`src/rtl/im_loader_if.sv`:
```
// Byte-stream receive channel plus instruction-memory write port of the program loader.
// master = host/memory side, slave = loader side.
interface im_loader_if #(
  parameter int ADDR_W = 8
);
  logic [7:0]        rx_data;
  logic              rx_valid;
  logic              rx_ready;
  logic [ADDR_W-1:0] im_addr;
  logic [31:0]       im_data;
  logic              W_IM;

  modport master (
    output rx_data,
    output rx_valid,
    input  rx_ready,
    input  im_addr,
    input  im_data,
    input  W_IM
  );

  modport slave (
    input  rx_data,
    input  rx_valid,
    output rx_ready,
    output im_addr,
    output im_data,
    output W_IM
  );
endinterface

```
`src/rtl/im_loader.sv`:
```
// Program loader: parses A5/count/payload/xor-checksum frames into 32-bit words, one IM write per word the cycle after its 4th byte.
// Backpressure: rx_ready drops only in the single write cycle, so at most one word per 5 cycles; the processor is held until a clean load.
module im_loader #(
  parameter int ADDR_W     = 8,
  parameter bit TYPE_CHECK = 1'b1
) (
  input  logic       clk,
  input  logic       reset,
  im_loader_if.slave bus,
  output logic       cpu_hold,
  output logic       done,
  output logic       error,
  output logic [1:0] err_code
);

  localparam int         MAX_WORDS = (ADDR_W >= 8) ? 255 : (1 << ADDR_W);
  localparam logic [7:0] SYNC_BYTE = 8'hA5;

  localparam logic [1:0] ERR_NONE  = 2'b00;
  localparam logic [1:0] ERR_COUNT = 2'b01;
  localparam logic [1:0] ERR_TYPE  = 2'b10;
  localparam logic [1:0] ERR_CSUM  = 2'b11;

  typedef enum logic [2:0] {
    S_IDLE,
    S_COUNT,
    S_DATA,
    S_WRITE,
    S_CHECK,
    S_DONE,
    S_ERROR
  } state_t;

  state_t            state;
  state_t            state_nxt;
  logic [1:0]        err_nxt;

  logic [31:0]       asm_word;
  logic [31:0]       word_nxt;
  logic [1:0]        byte_cnt;
  logic [7:0]        words_left;
  logic [7:0]        csum;
  logic [ADDR_W-1:0] word_idx;

  logic              accept;
  logic              at_rest;
  logic              sync_seen;
  logic              word_full;
  logic              bad_count;
  logic              bad_type;

  assign accept    = bus.rx_valid && bus.rx_ready;
  assign at_rest   = (state == S_IDLE) || (state == S_DONE) || (state == S_ERROR);
  assign sync_seen = at_rest && accept && (bus.rx_data == SYNC_BYTE);
  assign word_nxt  = {asm_word[23:0], bus.rx_data};
  assign word_full = (byte_cnt == 2'd3);
  assign bad_count = (bus.rx_data == 8'd0) || (int'(bus.rx_data) > MAX_WORDS);

  // The decoder has no class for 011, 101, 111: every odd type code except 001.
  assign bad_type  = TYPE_CHECK && word_nxt[29] && (word_nxt[31:30] != 2'b00);

  always_ff @(posedge clk or posedge reset) begin
    if (reset) begin
      state    <= S_IDLE;
      err_code <= ERR_NONE;
    end else begin
      state    <= state_nxt;
      err_code <= err_nxt;
    end
  end

  always_comb begin
    state_nxt = state;
    err_nxt   = err_code;
    case (state)
      S_IDLE, S_DONE, S_ERROR: begin
        if (sync_seen) begin
          state_nxt = S_COUNT;
          err_nxt   = ERR_NONE;
        end
      end
      S_COUNT: begin
        if (accept) begin
          if (bad_count) begin
            state_nxt = S_ERROR;
            err_nxt   = ERR_COUNT;
          end else begin
            state_nxt = S_DATA;
          end
        end
      end
      S_DATA: begin
        if (accept && word_full) begin
          if (bad_type) begin
            state_nxt = S_ERROR;
            err_nxt   = ERR_TYPE;
          end else begin
            state_nxt = S_WRITE;
          end
        end
      end
      S_WRITE: begin
        state_nxt = (words_left == 8'd1) ? S_CHECK : S_DATA;
      end
      S_CHECK: begin
        if (accept) begin
          if (bus.rx_data == csum) begin
            state_nxt = S_DONE;
          end else begin
            state_nxt = S_ERROR;
            err_nxt   = ERR_CSUM;
          end
        end
      end
      default: begin
        state_nxt = S_IDLE;
      end
    endcase
  end

  // Datapath: words_left counts down to the frame's last word, word_idx is the write address.
  always_ff @(posedge clk or posedge reset) begin
    if (reset) begin
      asm_word   <= '0;
      byte_cnt   <= '0;
      words_left <= '0;
      csum       <= '0;
      word_idx   <= '0;
    end else begin
      if (sync_seen) begin
        word_idx <= '0;
        byte_cnt <= '0;
        csum     <= '0;
      end
      if ((state == S_COUNT) && accept) begin
        words_left <= bus.rx_data;
      end
      if ((state == S_DATA) && accept) begin
        asm_word <= word_nxt;
        csum     <= csum ^ bus.rx_data;
        byte_cnt <= byte_cnt + 2'd1;
      end
      if (state == S_WRITE) begin
        word_idx   <= word_idx + ADDR_W'(1);
        words_left <= words_left - 8'd1;
      end
    end
  end

  // Status and strobes decode straight from the state register so reset clears them at once.
  assign bus.rx_ready = (state != S_WRITE);
  assign bus.W_IM     = (state == S_WRITE);
  assign bus.im_addr  = word_idx;
  assign bus.im_data  = asm_word;
  assign done         = (state == S_DONE);
  assign error        = (state == S_ERROR);
  assign cpu_hold     = (state != S_DONE);

endmodule

```
`src/flat_wrapper.sv`:
```
// flat-port wrapper written by rule: the top's interface ports become plain ports
module im_loader_flat 
#(
  parameter int ADDR_W     = 8,
  parameter bit TYPE_CHECK = 1'b1
)
  (clk, reset, cpu_hold, done, error, err_code, bus_rx_data, bus_rx_valid, bus_rx_ready, bus_im_addr, bus_im_data, bus_W_IM);
  im_loader_if #(.ADDR_W(ADDR_W)) bus_i ();
  input  logic clk;
  input  logic reset;
  output logic cpu_hold;
  output logic done;
  output logic error;
  output logic [1:0] err_code;
  input wire logic [$bits(bus_i.rx_data)-1:0] bus_rx_data;
  input wire logic [$bits(bus_i.rx_valid)-1:0] bus_rx_valid;
  output wire logic [$bits(bus_i.rx_ready)-1:0] bus_rx_ready;
  output wire logic [$bits(bus_i.im_addr)-1:0] bus_im_addr;
  output wire logic [$bits(bus_i.im_data)-1:0] bus_im_data;
  output wire logic [$bits(bus_i.W_IM)-1:0] bus_W_IM;
  assign bus_i.rx_data = bus_rx_data;
  assign bus_i.rx_valid = bus_rx_valid;
  assign bus_rx_ready = bus_i.rx_ready;
  assign bus_im_addr = bus_i.im_addr;
  assign bus_im_data = bus_i.im_data;
  assign bus_W_IM = bus_i.W_IM;
  im_loader #(.ADDR_W(ADDR_W), .TYPE_CHECK(TYPE_CHECK)) u_core (.clk(clk), .reset(reset), .bus(bus_i), .cpu_hold(cpu_hold), .done(done), .error(error), .err_code(err_code));
endmodule
```
`config.mk`:
```
export PLATFORM = asap7
export DESIGN_NAME = im_loader_flat
export DESIGN_NICKNAME = d
export VERILOG_FILES = /design/src/rtl/im_loader_if.sv /design/src/rtl/im_loader.sv /design/src/flat_wrapper.sv
export SDC_FILE = /design/constraint.sdc
export NUM_CORES = 1
export LEC_CHECK = 0
export BUFFER_PORTS_ARGS = -buffer_cell BUFx2_ASAP7_75t_R
export CAP_MARGIN = 20
export CORE_MARGIN = 0.75
export CORE_UTILIZATION = 45
export CORNER = WC
export CTS_CLUSTER_DIAMETER = 15
export DETAILED_ROUTE_END_ITERATION = 16
export PLACE_DENSITY_LB_ADDON = 0.08
export SLEW_MARGIN = 20
export SYNTH_ARGS = -nofsm -noshare
export SYNTH_HDL_FRONTEND = slang
export SYNTH_SLANG_ARGS = --single-unit
```
`constraint.sdc`:
```
# times in ps, capacitances in fF
create_clock -name clk -period 550 [get_ports clk]
set_clock_uncertainty 15 [all_clocks]
set_input_delay 82.5 -clock clk [delete_from_list [all_inputs] [get_ports clk]]
set_output_delay 82.5 -clock clk [all_outputs]
set_load 3 [all_outputs]
```
==> flow_metrics.env <==
export IMPL_synthAdderAreaFrac=0
export IMPL_drtPass1Iterations=3
export IMPL_crit_end="bus_rx_ready"
export IMPL_ioPinCount=58
export IMPL_cp_max_fo=8
export IMPL_power_density_nw_per_um2=9730
export IMPL_dr_total_vias=3582
export IMPL_drtIter0Drc=63
export IMPL_async_flop_share=1.00
export IMPL_cts_buffers=9
export IMPL_syn2layout_area_growth_pct=20.3
export IMPL_diodes=0
export IMPL_grt_pass1_wl_um=1570
export IMPL_dp_hpwl_um=701
export IMPL_pwr_share_seq=0.341
export IMPL_m4_usage=0.0187
export IMPL_required_ps=453
export IMPL_grtUsagem3=0.159
export IMPL_crit_cells=4
export IMPL_ys_ff_latch=63
export IMPL_slowest_stage="DFFASRHQNx1"
export IMPL_cp_common_cell="BUFx2"
export IMPL_grt_usage=0.0829
export IMPL_critPathLaunchType="flip-flop"
export IMPL_power_mw=0.594
export IMPL_min_period_ps=521
export IMPL_path_clk_slew_ps=50
export IMPL_maxCapViolations=0
export IMPL_fp_coreArea_um2=111
export IMPL_viasPerCell=6.23
export IMPL_synth_common_cells="67 x INVx1, 63 x DFFASRHQNx1, 40 x OA21x2"
export IMPL_fp_dieH_um=12.1
export IMPL_crit_path_max_incr_delay_ps=106
export IMPL_synthXorXnorAreaFrac=0.0316
export IMPL_root_buffer="BUFx2"
export IMPL_placed_cells=554
export IMPL_swShare=0.397
export IMPL_final_net_count=503
export IMPL_fmax_ghz=1.92
export IMPL_p_int_mw=0.357
export IMPL_start_util=0.455
export IMPL_p_leak_nw=566
export IMPL_hp_class="in2async"
export IMPL_path_delay_family="buffers and inverters"
export IMPL_seq_area_frac_synth=0.471
export IMPL_crit_type="reg2out"
export IMPL_drc=0
export IMPL_grt_pass1_vias=3351
export IMPL_dr_wl_m4_um=49
export IMPL_relSlewSlack=0.367
export IMPL_use_m2=0.197
export IMPL_p_switching_mw=0.236
export IMPL_postCtsHoldBufs=0
export IMPL_ant_nets=0
export IMPL_fin_area_um2=61.0
export IMPL_drt_total_wl_um=960
export IMPL_setup_viol=0
export IMPL_fp_row_count=39
export IMPL_status="complete, no violations"
export IMPL_ff2ff_setup_slack_ps=63
export IMPL_drv_slew=0
export IMPL_wl_per_cell_um=1.67
export IMPL_synth_cell_types=34
export IMPL_die_width_um=12.1
export IMPL_synth_largest_area_cell="DFFASRHQNx1"
export IMPL_h_tree_depth=3
export IMPL_hold_viol=0
export IMPL_ir_drop_v=0.00403
export IMPL_yosysTopAreaCellShare=0.471
export IMPL_synth_compound_area_frac=0.220
export IMPL_placed_area_um2=58.9
export IMPL_worst_r2r_cell_count=5
export IMPL_wl_m3_um=463
export IMPL_synth_most_common_cell="INVx1"
export IMPL_gr_max_usage_layer="M2"
export IMPL_end_kind="output pin"
export IMPL_cp_num_buf_inv=3
export IMPL_synth_flop_cell="DFFASRHQNx1"
export IMPL_p_comb_frac=0.529
export IMPL_nFillCells=644
export IMPL_port_buffers=57
export IMPL_reg2reg_to="u_core.bus.im_data[30]"
export IMPL_syn_instance_count=365
export IMPL_gr_total_overflow=0
export IMPL_finalCritPeriodShare=0.947
export IMPL_clock_latency_ps=94
export IMPL_synth_comb_area_leader="compound AO/OA/AOI/OAI gates"
export IMPL_fin_cells=575
export IMPL_clock_sinks=63
export IMPL_fin_tns_setup_ps=0
export IMPL_clockPowerShare=0.130
export IMPL_drive_above_1_share=0.352
export IMPL_syn_area_per_cell_um2=0.139
export IMPL_netlist_area_um2=50.7
export IMPL_yosysWarnings=1
export IMPL_cts_tree="built"
export IMPL_dieArea_um2=147
export IMPL_reg2reg_from="u_core.state[0]"
export IMPL_grt_max_degree=45
export IMPL_path_cells="INVx1 > OR3x1 > BUFx2 > BUFx2"
export IMPL_tightest_slew_ps=203
export IMPL_synth_simple_area_share=0.175
export IMPL_synth_area_leaders="DFFASRHQNx1 47%, OA21x2 8.0%, NAND2x1 5.9%"
export IMPL_clock_path_buffers=2
export IMPL_rsz0062_at_grt="false"
export IMPL_m2_length_um=409
export IMPL_crit_start="u_core.state[2]"
export IMPL_place_congestion=0.549
export IMPL_arrival_ps=423
==> power by group through the flow <==
stage | Sequential (mW) | Combinational, mW | Clock (mW)
floorplan | 0.202 | 0.261 | 0
global placement | 0.209 | 0.305 | 0
detailed placement | 0.210 | 0.307 | 0
CTS | 0.204 | 0.312 | 0.0782
global route | 0.206 | 0.332 | 0.0815
finish | 0.202 | 0.314 | 0.0771
==> per-layer routing <==
metal / vias up / part of all wire
M3: 138 / 0.48
M2: 2016 / 0.43
M4: 46 / 0.051
M6: 0 / 0
M5: 0 / 0.039
M7: - / 0
M1: 1382 / -
==> cell usage in the layout, fill, tap and decap left out, types with 3 or more instances in the layout <==
| master | instances |
|---|---|
| AND3x1 | 25 |
| OAI21x1 | 18 |
| AO21x1 | 22 |
| OA21x2 | 40 |
| DFFASRHQNx1 | 63 |
| INVx1 | 66 |
| NAND2x1 | 34 |
| AND2x2 | 9 |
| OR2x2 | 5 |
| BUFx2 | 78 |
| AND4x1 | 3 |
| TIEHIx1 | 63 |
| BUFx10 | 3 |
| AO221x1 | 6 |
| AOI21x1 | 3 |
| XNOR2x2 | 9 |
| OR4x1 | 5 |
| OR3x1 | 8 |
| AO21x2 | 9 |
| NOR2x1 | 4 |
==> worst min path at each step <==
stage / to / start / cells past startpoint
after floorplan: u_core.err_code[0] / u_core.err_code[0] / 1
after global placement: u_core.err_code[0] / u_core.err_code[0] / 1
after detailed placement: u_core.err_code[0] / u_core.err_code[0] / 1
after CTS: u_core.bus.im_data[6] / bus_rx_data[6] / 2
after global routing: u_core.bus.im_data[6] / bus_rx_data[6] / 2
final: u_core.bus.im_data[30] / reset / 2
==> flip-flops by register name, summed over array words and instances (netlist names) <==
register,cells
u_core.bus.im_data,32
u_core.err_code,2
u_core.words_left,8
u_core.byte_cnt,2
u_core.bus.im_addr,8
u_core.csum,8
u_core.state,3
==> cell type report <==
class	instances	area (um^2)	area share
Inverter	69	3.16	0.0518
Tap cell	78	2.27	0.0373
Clock inverter	3	0.248	0.00406
Clock buffer	13	1.44	0.0237
Multi-Input combinational cell	212	21.7	0.355
Tie cell	63	2.76	0.0452
Timing Repair Buffer	74	5.61	0.0920
Sequential cell	63	23.9	0.391
==> cell families (layout without fill, tap and decap cells) <==
family	after synthesis	count (layout)
other	1	63
AOI/OAI and AO/OA	104	104
DFF	63	63
and+or+nand+nor	98	98
xor gates and xnor gates	10	10
buffers and inverters	89	159
==> metrics by stage <==
stage / util / hold WS (ps) / setup WS (ps)
6_report: 0.548 / 14.4 / 29.1
5_1_grt: 0.548 / 5.47 / 4.18
4_1_cts: 0.545 / 11.5 / 2.67
3_5_place_dp: 0.529 / 69.3 / 39.2
3_3_place_gp: 0.529 / 67.5 / 43.9
2_1_floorplan: - / 64.1 / 95.3
==> timing repair <==
action / 4_1_cts / 5_1_grt
pin swaps: 0 / 0
setup buffers: 2 / 3
setup endpoints to repair: 1 / 1
resized for setup: 0 / 0
endpoints found under the hold margin: 0 / 0
No activity file was read; power rests on OpenSTA's default activity.
